===== src/rtl/spi_slave_pkg.sv =====
// Shared types and widths for the SPI slave register bank.
package spi_slave_pkg;

  localparam int unsigned CMD_RD_BIT = 7;
  localparam int unsigned ADDR_W     = 7;
  localparam int unsigned DATA_W     = 8;

  typedef enum logic [1:0] {
    StIdle,
    StCmd,
    StData,
    StDone
  } spi_state_e;

endpackage


===== src/rtl/spi_sync_edge.sv =====
// Two-flop synchroniser with registered rise/fall pulses; ResetVal sets the idle level.
module spi_sync_edge #(
  parameter logic ResetVal = 1'b0
) (
  input  logic clk_i,
  input  logic rst_ni,
  input  logic d_i,
  output logic q_o,
  output logic rise_o,
  output logic fall_o
);

  logic [1:0] sync_q, sync_d;
  logic       prev_q, prev_d;
  logic       rise_q, rise_d;
  logic       fall_q, fall_d;

  always_comb begin
    sync_d = {sync_q[0], d_i};
    prev_d = sync_q[1];
    rise_d = sync_q[1] & ~prev_q;
    fall_d = ~sync_q[1] & prev_q;
  end

  always_ff @(posedge clk_i or negedge rst_ni) begin
    if (!rst_ni) begin
      sync_q <= {2{ResetVal}};
      prev_q <= ResetVal;
      rise_q <= 1'b0;
      fall_q <= 1'b0;
    end else begin
      sync_q <= sync_d;
      prev_q <= prev_d;
      rise_q <= rise_d;
      fall_q <= fall_d;
    end
  end

  assign q_o    = sync_q[1];
  assign rise_o = rise_q;
  assign fall_o = fall_q;

endmodule


===== src/rtl/spi_slave_regs.sv =====
// SPI mode-0 slave register bank, oversampled in the ACLK domain.
// Optional address auto-increment bursts: define SPI_SLAVE_AUTOINC_EN.
module spi_slave_regs
  import spi_slave_pkg::*;
#(
  parameter int unsigned       NUM_REGS  = 16,
  parameter logic [DATA_W-1:0] RESET_VAL = 8'h00
) (
  input  logic                       ACLK,
  input  logic                       ARESETn,
  input  logic                       SPI_SCK,
  input  logic                       SPI_CSn,
  input  logic                       SPI_MOSI,
  output logic                       SPI_MISO,
  output logic                       SPI_MISO_OE,
  output logic [DATA_W*NUM_REGS-1:0] regs_flat,
  output logic                       wr_strobe,
  output logic [ADDR_W-1:0]          wr_addr,
  output logic [DATA_W-1:0]          wr_data
);

`ifdef SPI_SLAVE_AUTOINC_EN
  localparam bit AutoInc = 1'b1;
`else
  localparam bit AutoInc = 1'b0;
`endif

  logic sck_s, sck_rise, sck_fall;
  logic csn_s, csn_rise, csn_fall;
  logic [1:0] mosi_sync_q;
  logic       mosi_s;

  spi_sync_edge #(.ResetVal(1'b0)) u_sck_sync (
    .clk_i  (ACLK),
    .rst_ni (ARESETn),
    .d_i    (SPI_SCK),
    .q_o    (sck_s),
    .rise_o (sck_rise),
    .fall_o (sck_fall)
  );

  spi_sync_edge #(.ResetVal(1'b1)) u_csn_sync (
    .clk_i  (ACLK),
    .rst_ni (ARESETn),
    .d_i    (SPI_CSn),
    .q_o    (csn_s),
    .rise_o (csn_rise),
    .fall_o (csn_fall)
  );

  always_ff @(posedge ACLK or negedge ARESETn) begin
    if (!ARESETn) mosi_sync_q <= 2'b00;
    else          mosi_sync_q <= {mosi_sync_q[0], SPI_MOSI};
  end
  assign mosi_s = mosi_sync_q[1];

  spi_state_e state_q, state_d;
  logic [2:0]        bit_cnt_q, bit_cnt_d;
  logic [DATA_W-1:0] shift_q, shift_d;
  logic [DATA_W-1:0] tx_q, tx_d;
  logic [ADDR_W-1:0] addr_q, addr_d;
  logic              rd_q, rd_d;
  logic [DATA_W-1:0] regs_q [NUM_REGS];
  logic [DATA_W-1:0] regs_d [NUM_REGS];
  logic              wr_strobe_q, wr_strobe_d;
  logic [ADDR_W-1:0] wr_addr_q, wr_addr_d;
  logic [DATA_W-1:0] wr_data_q, wr_data_d;

  // A pulse whose synchronised level has already reverted is treated as a glitch.
  logic              rise_ok, fall_ok, byte_end, cmd_end, data_end;
  logic [DATA_W-1:0] rx_byte;

  always_ff @(posedge ACLK or negedge ARESETn) begin
    if (!ARESETn) state_q <= StIdle;
    else          state_q <= state_d;
  end

  always_comb begin
    state_d = state_q;
    if (csn_rise) begin
      state_d = StIdle;
    end else if (csn_fall) begin
      state_d = StCmd;
    end else if (byte_end) begin
      case (state_q)
        StCmd:   state_d = StData;
        StData:  state_d = AutoInc ? StData : StDone;
        default: state_d = state_q;
      endcase
    end
  end

  always_comb begin
    rise_ok  = sck_rise & sck_s & (state_q != StIdle);
    fall_ok  = sck_fall & ~sck_s & (state_q != StIdle);
    rx_byte  = {shift_q[DATA_W-2:0], mosi_s};
    byte_end = rise_ok && (bit_cnt_q == 3'd7);
    cmd_end  = byte_end && (state_q == StCmd);
    data_end = byte_end && (state_q == StData);
  end

  logic [ADDR_W-1:0] tx_addr;
  logic [DATA_W-1:0] tx_val;
  logic              addr_hit;

  always_comb begin
    bit_cnt_d   = bit_cnt_q;
    shift_d     = shift_q;
    tx_d        = tx_q;
    addr_d      = addr_q;
    rd_d        = rd_q;
    regs_d      = regs_q;
    wr_strobe_d = 1'b0;
    wr_addr_d   = wr_addr_q;
    wr_data_d   = wr_data_q;

    tx_addr  = cmd_end ? rx_byte[ADDR_W-1:0] : addr_q + 7'd1;
    tx_val   = '0;
    addr_hit = 1'b0;
    for (int unsigned i = 0; i < NUM_REGS; i++) begin
      if (tx_addr == ADDR_W'(i)) tx_val = regs_q[i];
      if (addr_q == ADDR_W'(i))  addr_hit = 1'b1;
    end

    if (csn_fall || csn_rise) begin
      bit_cnt_d = '0;
      tx_d      = '0;
    end else begin
      if (rise_ok) begin
        bit_cnt_d = bit_cnt_q + 3'd1;
        shift_d   = rx_byte;
      end
      // The fall right after a byte boundary keeps bit 7 on MISO for the next rise.
      if (fall_ok && bit_cnt_q != 3'd0) tx_d = {tx_q[DATA_W-2:0], 1'b0};
      if (cmd_end) begin
        rd_d   = rx_byte[CMD_RD_BIT];
        addr_d = rx_byte[ADDR_W-1:0];
        tx_d   = rx_byte[CMD_RD_BIT] ? tx_val : '0;
      end
      if (data_end) begin
        if (!rd_q && addr_hit) begin
          for (int unsigned i = 0; i < NUM_REGS; i++) begin
            if (addr_q == ADDR_W'(i)) regs_d[i] = rx_byte;
          end
          wr_strobe_d = 1'b1;
          wr_addr_d   = addr_q;
          wr_data_d   = rx_byte;
        end
        if (AutoInc) begin
          addr_d = addr_q + 7'd1;
          tx_d   = rd_q ? tx_val : '0;
        end else begin
          tx_d = '0;
        end
      end
    end
  end

  always_ff @(posedge ACLK or negedge ARESETn) begin
    if (!ARESETn) begin
      bit_cnt_q   <= '0;
      shift_q     <= '0;
      tx_q        <= '0;
      addr_q      <= '0;
      rd_q        <= 1'b0;
      wr_strobe_q <= 1'b0;
      wr_addr_q   <= '0;
      wr_data_q   <= '0;
      for (int unsigned i = 0; i < NUM_REGS; i++) regs_q[i] <= RESET_VAL;
    end else begin
      bit_cnt_q   <= bit_cnt_d;
      shift_q     <= shift_d;
      tx_q        <= tx_d;
      addr_q      <= addr_d;
      rd_q        <= rd_d;
      wr_strobe_q <= wr_strobe_d;
      wr_addr_q   <= wr_addr_d;
      wr_data_q   <= wr_data_d;
      regs_q      <= regs_d;
    end
  end

  for (genvar g = 0; g < NUM_REGS; g++) begin : g_flat
    assign regs_flat[DATA_W*g +: DATA_W] = regs_q[g];
  end

  assign SPI_MISO    = tx_q[DATA_W-1];
  assign SPI_MISO_OE = ~csn_s;
  assign wr_strobe   = wr_strobe_q;
  assign wr_addr     = wr_addr_q;
  assign wr_data     = wr_data_q;

endmodule


===== config.mk =====
export PLATFORM = asap7
export DESIGN_NAME = spi_slave_regs
export DESIGN_NICKNAME = d
export VERILOG_FILES = /design/src/rtl/spi_slave_pkg.sv /design/src/rtl/spi_sync_edge.sv /design/src/rtl/spi_slave_regs.sv
export SDC_FILE = /design/constraint.sdc
export NUM_CORES = 1
export LEC_CHECK = 0
export ABC_AREA = 1
export BUFFER_PORTS_ARGS = -buffer_cell BUFx2_ASAP7_75t_R
export CAP_MARGIN = 20
export CORE_UTILIZATION = 45
export CORNER = WC
export DETAILED_ROUTE_END_ITERATION = 10
export GPL_ROUTABILITY_DRIVEN = 0
export HOLD_SLACK_MARGIN = 15.0
export PLACE_DENSITY = 0.66
export SETUP_SLACK_MARGIN = 5.0
export SYNTH_ARGS = -nofsm -noshare
export SYNTH_HDL_FRONTEND = slang
export SYNTH_SLANG_ARGS = --single-unit

===== constraint.sdc =====
# times in ps, capacitances in fF
create_clock -name ACLK -period 917 [get_ports ACLK]
set_clock_uncertainty 15 [all_clocks]
set_input_delay 137.55 -clock ACLK [delete_from_list [all_inputs] [get_ports ACLK]]
set_output_delay 137.55 -clock ACLK [all_outputs]
set_load 1 [all_outputs]

==> results of run 1 <==
synth_stat cells (all sizes together):
cell / count / area share [%]
OA211: 1 / 0.080
AO21: 171 / 10
AOI21: 25 / 2.0
NAND2: 58 / 3.8
NOR2: 204 / 12
AO32: 2 / 0.16
AND3: 27 / 1.6
AO221: 2 / 0.20
TIEHI: 1 / 0.030
AOI22: 9 / 0.90
NAND3: 12 / 1.4
OAI21: 28 / 2.2
OR2: 7 / 0.42
DFFASRHQN: 184 / 48
INV: 190 / 5.8
OA21: 23 / 1.6
BUF: 53 / 2.9
XOR2: 2 / 0.22
AOI221: 5 / 0.70
AND2: 19 / 1.2
NOR3: 32 / 3.5
OR3: 10 / 0.60
worst register-to-register path, delay by kind of cell (launching register included):
| family | cells | stage delay (ps) |
|---|---|---|
| AND/OR/NAND/NOR | 8 | 420 |
| flip-flops | 1 | 135 |
| AO/OA/AOI/OAI | 5 | 113 |
| XOR/XNOR | 1 | 46 |
power breakdown:
group          switching, mW  internal (mW)
clock                 0.0708         0.0771
combinational         0.0142        0.00311
sequential           0.00111          0.105
layout by cell type (no fill, tap or decap), types with 2 or more instances in the layout:
cell,instances
DFFASRHQNx1,184
AOI22x1,9
AO32x1,2
AO21x1,171
XOR2x2,2
BUFx8,5
AOI21x1,25
NOR2x2,5
INVx1,184
AOI221x1,5
TIEHIx1,184
BUFx10,16
AO221x1,2
NAND3x1,11
NOR3x1,32
NOR2x1,199
INVx2,6
AND2x2,18
BUFx2,169
OR2x2,7
NAND2x1,49
INVx4,7
OAI21x1,28
OR3x1,10
NAND2x2,9
OA21x2,23
AND3x1,26
path summary, 6_finish.rpt:
kind                                      start                   end  slack [ps]  cells after the start
setup / recovery                      addr_q[0]               tx_q[2]         152                     14
hold / removal                          ARESETn         regs_flat[71]          23                      2
setup reg to reg                      addr_q[0]               tx_q[2]         152                     14
hold reg to reg            u_sck_sync.sync_q[0]  u_sck_sync.sync_q[1]          52                      1
max in group asynchronous               ARESETn         regs_flat[89]         625                      3
min in group ACLK                      SPI_MOSI        mosi_sync_q[0]          46                      3
sequential cells by signal, summed over array words and instances (netlist names):
signal	flops
addr_q	7
bit_cnt_q	3
mosi_sync_q	2
rd_q	1
regs_flat	128
shift_q	7
state_q	2
tx_q	8
u_csn_sync.fall_o	1
u_csn_sync.prev_q	1
u_csn_sync.rise_o	1
u_csn_sync.sync_q	2
u_sck_sync.fall_o	1
u_sck_sync.prev_q	1
u_sck_sync.rise_o	1
u_sck_sync.sync_q	2
wr_addr	7
wr_data	8
wr_strobe	1
per-layer routing:
layer | part of all wire [%] | vias up
M1 | - | 3790
M2 | 38 | 5795
M3 | 49 | 692
M4 | 11 | 106
M5 | 2.3 | 2
M6 | 0 | 0
M7 | 0 | -
through the flow:
stage                     instances  setup WS, ps  utilization (%)  power, mW
after detailed placement       1490           162             51.8      0.128
after CTS                      1526           158             53.4      0.274
after global routing           1529           120             53.5      0.281
after floorplan                1248           273                -      0.121
final                          1529           152             53.5      0.273
after global placement         1490           171             51.8      0.128
repair_timing:
| action | CTS | global route |
|---|---|---|
| setup endpoints to repair | 0 | 0 |
| setup buffers | 0 | 0 |
| endpoints found under the hold margin | 18 | 3 |
| hold buffers | 4 | 3 |
area by class of cell:
class / count / area share [%]
Clock buffer: 23 / 2.47
Clock inverter: 9 / 0.469
Inverter: 190 / 4.91
Multi-Input combinational cell: 637 / 37.0
Sequential cell: 184 / 40.8
Tap cell: 132 / 2.25
Tie cell: 184 / 4.71
Timing Repair Buffer: 170 / 7.35
cell families after synthesis:
| family | share of synthesized area, % |
|---|---|
| other | 0.0300 |
| flip-flops | 47.9 |
| XOR/XNOR | 0.220 |
| buffers and inverters | 8.67 |
| AND/OR/NAND/NOR | 25.1 |
| AO/OA/AOI/OAI | 18.2 |
==> metrics.yaml, run 1 <==
worstSkewPairLatency_ps: 129
outcome: "complete, no violations"
start_util_pct: 45.6
grt_max_degree: 76
wl_per_cell_um: 2.30
die_h_um: 20.0
drt_iter0_drc: 249
ys_ff_latch: 184
cts_resized: 0
vdd_ir_drop_max_uv: 831
cts.sinks: 184
fin_crit_sh_pct: 83.4
cp_num_buf_inv: 0
dr.pass1.iters: 5
grt_overflow: 0
die_w_um: 20.0
cts_root_buf: "BUFx4"
io_buffers: 150
grt.busiest_layer: "M2"
vias_per_cell: 6.79
post_dp_cell_area_um2: 165
slew_viol_final: 0
tns_ps: 0
multiInputGateArea_um2: 63.3
path_cells: "NOR2x2, NAND2x1, XOR2x2, NAND2x1, NAND2x2, NAND3x2, NOR2x2, NAND2x1, OAI21x1, NAND3x1, AOI21x1, OAI21x1, AOI21x1, OAI21x1"
fill_cells: 1747
tightestPinTransition_ps: 259
grtUsagem3_pct: 21.0
cp.arrival_ps: 842
powerDensity_mw_per_mm2: 1600
worstPathRequired_ps: 994
crit_family: "simple AND/OR/NAND/NOR gates"
yosys_warnings: 1
max_slew_margin_pct: 19.1
rsz0062_at_grt: "no"
wl_m2_um: 1340
coreArea_um2: 319
grtUsagem4_pct: 2.86
finalHoldViolCount: 0
clk_pin_slew_ps: 29
min_path_type: "primary input to asynchronous set/reset pin"
cp-start-kind: "register"
finalInstanceArea_um2: 171
clockBufferDepth: 2
grt_use_total_pct: 10.7
grt_pass1_vias: 9389
worstSetupEndpointType: "register"
totalWireLength_um: 3520
rows: 66
max_freq_mhz: 1310
crit_fanout: 16
ys_types: 31
vias: 10385
synthCells: 1065
timing.hold.ws_ps: 23.0
antenna_left: 0
drcViolationCount: 0
cts_tree: "built"
min_period_ps: 765
antenna_cells: 0
setup_viol_count_final: 0
synth_area_per_cell_um2: 0.137
drive_gt1_share_pct: 19.8
grt_use_m2_pct: 26.0
worstSetupPathType: "register to register"
numCtsBuffers: 17
netlist_area_um2: 146
p_leak_nw: 2000
htree_levels: 4
cpPeakStageDelay_ps: 135
die_area_um2: 400
m4_length_um: 377
ios: 151
hpwl_um: 2620
slowest_stage: "DFFASRHQNx1"
wl_m3_um: 1720
grt_pass1_wl_um: 5330
ys_seq_area_share_pct: 47.9
drv_cap: 0
regArea_um2: 69.8
num-nets-final: 1389
areaGrowthSynthToFinish_pct: 17.3
(Power assumes the default switching activity.)
==> run 2: changes to the inputs <==
clock period = 750 ps   (was 917 ps; I/O delays follow)
==> metrics.yaml, run 2 (synthesis results as in run 1) <==
drt_iter0_drc: 288  # +16%
start_util_pct: 45.6  # unchanged
cp.arrival_ps: 814  # -28 ps
dr.pass1.iters: 6  # +1
fin_crit_sh_pct: 95.2  # +12 points
max_slew_margin_pct: 16.8  # -2.3 points
antenna_left: 0  # unchanged
wl_m3_um: 1820  # +5.6%
finalHoldViolCount: 0  # unchanged
io_buffers: 150  # unchanged
post_cts.repair.setup_buffers: 0  # unchanged
grt_use_total_pct: 10.9  # +0.28 points
vias: 10594  # +2.0%
worstSkewPairLatency_ps: 128  # about the same
rsz0062_at_grt: "no"
drcViolationCount: 0  # unchanged
grt_max_degree: 84  # +11%
grt_overflow: 0  # unchanged
slowest_stage: "DFFASRHQNx1"
worstSetupEndpointType: "register"
cts_root_buf: "BUFx4"
ios: 151  # unchanged
die_area_um2: 400  # unchanged
worstSetupPathType: "register to register"
cts.sinks: 184  # unchanged
clk_pin_slew_ps: 28  # about the same
vias_per_cell: 6.80  # about the same
timing.hold.ws_ps: 25.6  # +2.56 ps
max_freq_mhz: 1400  # +7.2%
outcome: "complete, no violations"
final_common_cell: "NOR2x1"
crit_fanout: 9  # -7
path_cells: "NOR2x1, NAND2x1, NOR2x2, NAND3x1, OAI21x1, NAND3x2, BUFx2, NOR3x1, NOR2x1, NAND2x1, OAI21x1, NAND3x1, AOI21x1, OAI21x1, AOI21x1, OAI21x1"
tns_ps: 0  # unchanged
num-nets-final: 1419  # +2.2%
m4_length_um: 408  # +8.2%
drv_cap: 0  # unchanged
setup_viol_count_final: 0  # unchanged
wl_per_cell_um: 2.33  # +1.0%
postCtsHoldBufs: 9  # +5
min_path_type: "primary input to asynchronous set/reset pin"
wl_m2_um: 1330  # -0.45%
r2r-start: "bit_cnt_q[0]"
totalWireLength_um: 3630  # +3.0%
largest_reg_flops: 128  # unchanged
drive_gt1_share_pct: 21.4  # +1.7 points
vdd_ir_drop_max_uv: 912  # +9.8%
cpMostUsedCell: "OAI21x1"
die_h_um: 20.0  # unchanged
htree_levels: 4  # unchanged
die_w_um: 20.0  # unchanged
numCtsBuffers: 17  # unchanged
p_leak_nw: 2060  # +3.1%
cp-start-kind: "register"
worstPathRequired_ps: 850  # -144 ps
tightestPinTransition_ps: 266  # +7.31 ps
startpoint: "bit_cnt_q[0]"
slew_viol_final: 0  # unchanged
powerDensity_mw_per_mm2: 1920  # +20%
reg2reg_depth: 16  # +2
cts_resized: 0  # unchanged
coreArea_um2: 319  # unchanged
grt_pass1_wl_um: 5450  # +2.3%
areaGrowthSynthToFinish_pct: 18.9
antenna_cells: 0  # unchanged
grt_pass1_vias: 9420  # +0.33%
mostFrequentLayoutCells: "NOR2x1 (199), BUFx2 (195), INVx1 (184), DFFASRHQNx1 (184), TIEHIx1 (184)"
min_period_ps: 714  # -51.1 ps
hpwl_um: 2700  # +3.1%
cpPeakStageDelay_ps: 117  # -17 ps
rows: 66  # unchanged
cts_tree: "built"
clockBufferDepth: 2  # unchanged
## run 2: cell count changes in the layout (fill, tap and decap cells not counted)
cell	delta
BUFx2	+26
BUFx3	+4
BUFx8	-3
BUFx10	+2
BUFx6f	+2
BUFx5	-1
INVx5	+1
INVx6	-1
## run 2: metrics by stage
step	cell area (um2)	setup slack, ps	power (mW)	instances	utilization (%)
after detailed placement	167	48.7	0.156	1515	52.4
after global routing	173	14.8	0.343	1559	54.2
after CTS	173	44.0	0.335	1556	54.1
final	173	35.9	0.333	1559	54.2
after global placement	167	57.2	0.156	1515	52.4
after floorplan	154	106	0.148	1248	-
## run 2: final timing paths
check / end / slack (ps)
worst max-delay path: tx_q[3] / 36
worst min-delay path: rd_q / 26
worst max register to register: tx_q[3] / 36
worst min register to register: u_csn_sync.sync_q[1] / 52
max in group asynchronous: regs_flat[97] / 515
min in group ACLK: mosi_sync_q[0] / 49
## run 2: critical path: cells and delay by family (launching register included)
family,cells,cell delay [ps]
simple gates,9,330
compound gates,6,152
flops,1,117
buf+inv,1,83
## run 2: area by class of cell
type                    instances  area (um2)
fillers                      1788         146
clock buffers                  23        4.17
flip-flops and latches        184        69.8
well taps                     132        3.85
repair buffers                200        14.9
inverters                     190        8.40
multi-input cells             637        63.3
tie cells                     184        8.05
clock inverters                 9       0.787
## run 2: layer usage
| layer | share of wire, % | vias up | track usage (%) |
|---|---|---|---|
| M5 | 1.8 | 0 | 2.01 |
| M3 | 50 | 709 | 22.2 |
| M6 | 0 | 0 | 0 |
| M4 | 11 | 81 | 3.18 |
| M2 | 37 | 5954 | 26.0 |
| M7 | 0 | - | 0 |
| M1 | - | 3850 | - |
## run 2: power by group
group	total, mW	switching, mW	internal [mW]
clock network	0.179	0.0854	0.0933
logic	0.0238	0.0180	0.00424
registers	0.130	0.00144	0.129
==> run 3: changes to the inputs <==
REMOVE_ABC_BUFFERS = 1   (was unset)
==> metrics.yaml, run 3 (synthesis results as in run 1) <==
outcome: "complete, no violations"
slowest_stage: "DFFASRHQNx1"
totalWireLength_um: 3470  # -4.4%
min_to: "u_sck_sync.sync_q[0]"
coreArea_um2: 319  # unchanged
drcViolationCount: 0  # unchanged
worstSetupEndpointType: "register"
vias: 10389  # -1.9%
hold-path-cell-count: 4
rsz0062_at_grt: "no"
cpMostUsedCell: "OAI21x1"
clockBufferDepth: 2  # unchanged
dr.pass1.iters: 3  # -3
reg2reg_setup_slack_ps: 30  # -6 ps
num-nets-final: 1420  # +0.070%
worstSetupPathType: "register to register"
cts_tree: "built"
drive_gt1_share_pct: 21.6  # +0.13 points
cp-start-kind: "register"
htree_levels: 4  # unchanged
min_period_ps: 720  # +5.53 ps
finalHoldViolCount: 0  # unchanged
slew_viol_final: 0  # unchanged
areaGrowthSynthToFinish_pct: 19.8
setup_slack_ps: 30.4  # -5.53 ps
clk_pin_slew_ps: 31  # +3 ps
ios: 151  # unchanged
hpwl_um: 2550  # -5.3%
dpl.cell_count: 1512  # -0.20%
drv_cap: 0  # unchanged
largest_reg_flops: 128  # unchanged
min_path_type: "primary input to register"
numCtsBuffers: 17  # unchanged
final_common_cell: "NOR2x1"
grt_pass1_vias: 9332  # -0.93%
reg2reg_depth: 17  # +1
multiInputGateArea_um2: 63.4  # about the same
mostFrequentLayoutCells: "NOR2x1 (198), BUFx2 (195), INVx1 (184), DFFASRHQNx1 (184), TIEHIx1 (184)"
grt_max_degree: 55  # -35%
tightestPinTransition_ps: 247  # -18.7 ps
antenna_left: 0  # unchanged
min-delay-start: "SPI_SCK"
die_area_um2: 400  # unchanged
crit_fanout: 16  # +7
startpoint: "state_q[1]"
r2r-start: "state_q[1]"
worstSkewPairLatency_ps: 133  # +5 ps
dp_slack_ps: 16.4  # -32.3 ps
regArea_um2: 69.8  # unchanged
vias_per_cell: 6.66  # -2.0%
rows: 66  # unchanged
grt_use_total_pct: 10.6  # -0.30 points
instances_no_fill: 1560  # +0.064%
drt_iter0_drc: 239  # -17%
path_cells: "INVx2, NOR2x2, NAND3x1, NAND2x1, NAND2x2, INVx2, NAND2x2, BUFx2, NOR3x1, NOR2x1, NAND2x1, OAI21x1, NAND3x1, AOI21x1, OAI21x1, AOI21x1, OAI21x1"
cp.arrival_ps: 823  # +9 ps
cts_root_buf: "BUFx4"
tns_ps: 0  # unchanged
io_buffers: 150  # unchanged
post_dp_cell_area_um2: 167  # -0.16%
p_leak_nw: 2070  # +0.46%
setup_viol_count_final: 0  # unchanged
grt_overflow: 0  # unchanged
vdd_ir_drop_max_uv: 1230  # +34%
die_h_um: 20.0  # unchanged
finalInstanceArea_um2: 174  # +0.75%
die_w_um: 20.0  # unchanged
worstPathRequired_ps: 853  # +4 ps
fin_crit_sh_pct: 95.9  # +0.74 points
max_freq_mhz: 1390  # -0.77%
powerDensity_mw_per_mm2: 1920  # about the same
start_util_pct: 45.6  # unchanged
timing.rr.end: "tx_q[5]"
cpPeakStageDelay_ps: 119  # about the same
antenna_cells: 0  # unchanged
max_slew_margin_pct: 22.7  # +5.8 points
cts.sinks: 184  # unchanged
wl_per_cell_um: 2.22  # -4.5%
fill_cells: 1744  # -2.5%
grt_pass1_wl_um: 5310  # -2.6%
==> run 3: stage by stage <==
stage,power (mW),utilization (%),hold WS (ps)
6_report,0.335,54.6,41.3
2_1_floorplan,0.147,-,52.2
3_3_place_gp,0.156,52.3,53.5
5_1_grt,0.345,54.6,32.3
3_5_place_dp,0.156,52.3,53.9
4_1_cts,0.336,54.4,15.5
==> run 3: how the worst max path moves through the flow <==
stage	endpoint	slack, ps	cells past startpoint
5_1_grt	tx_q[0]	6	18
3_3_place_gp	tx_q[6]	28	15
4_1_cts	tx_q[6]	6	15
2_1_floorplan	tx_q[1]	-47	15
6_report	tx_q[5]	30	17
3_5_place_dp	tx_q[6]	16	15
==> run 3: layout make-up <==
| type | count | area share (%) |
|---|---|---|
| multi-input cells | 637 | 36.3 |
| clock buffers | 19 | 2.09 |
| flip-flops and latches | 184 | 40.0 |
| clock inverters | 13 | 1.36 |
| repair buffers | 201 | 8.64 |
| well taps | 132 | 2.21 |
| tie cells | 184 | 4.61 |
| inverters | 190 | 4.81 |
==> run 3: power breakdown <==
group	switching (mW)	internal, mW
clock network	0.0937	0.0878
logic	0.0175	0.00420
registers	0.00138	0.128
total	0.113	0.220
==> run 3: critical path, delay by kind of cell (launching register included) <==
family,cells,cell delay [ps]
and+or+nand+nor,9,332
buffers and inverters,3,126
DFF,1,119
AOI/OAI and AO/OA,5,108
==> run 3: metal layers <==
layer	vias to the layer above	wire length (um)	global-route usage, %
M1	3853	-	-
M2	5772	1320	25.9
M3	647	1710	21.2
M4	117	348	2.62
M5	0	85	2.28
M6	0	0	0
M7	-	0	0
==> run 3: timing repair <==
| action | 4_1_cts | 5_1_grt |
|---|---|---|
| setup buffers | 0 | 3 |
| setup endpoints to repair | 0 | 8 |
| hold endpoints to repair | 60 | 3 |
| hold buffers | 10 | 3 |
| gates resized for setup | 0 | 1 |
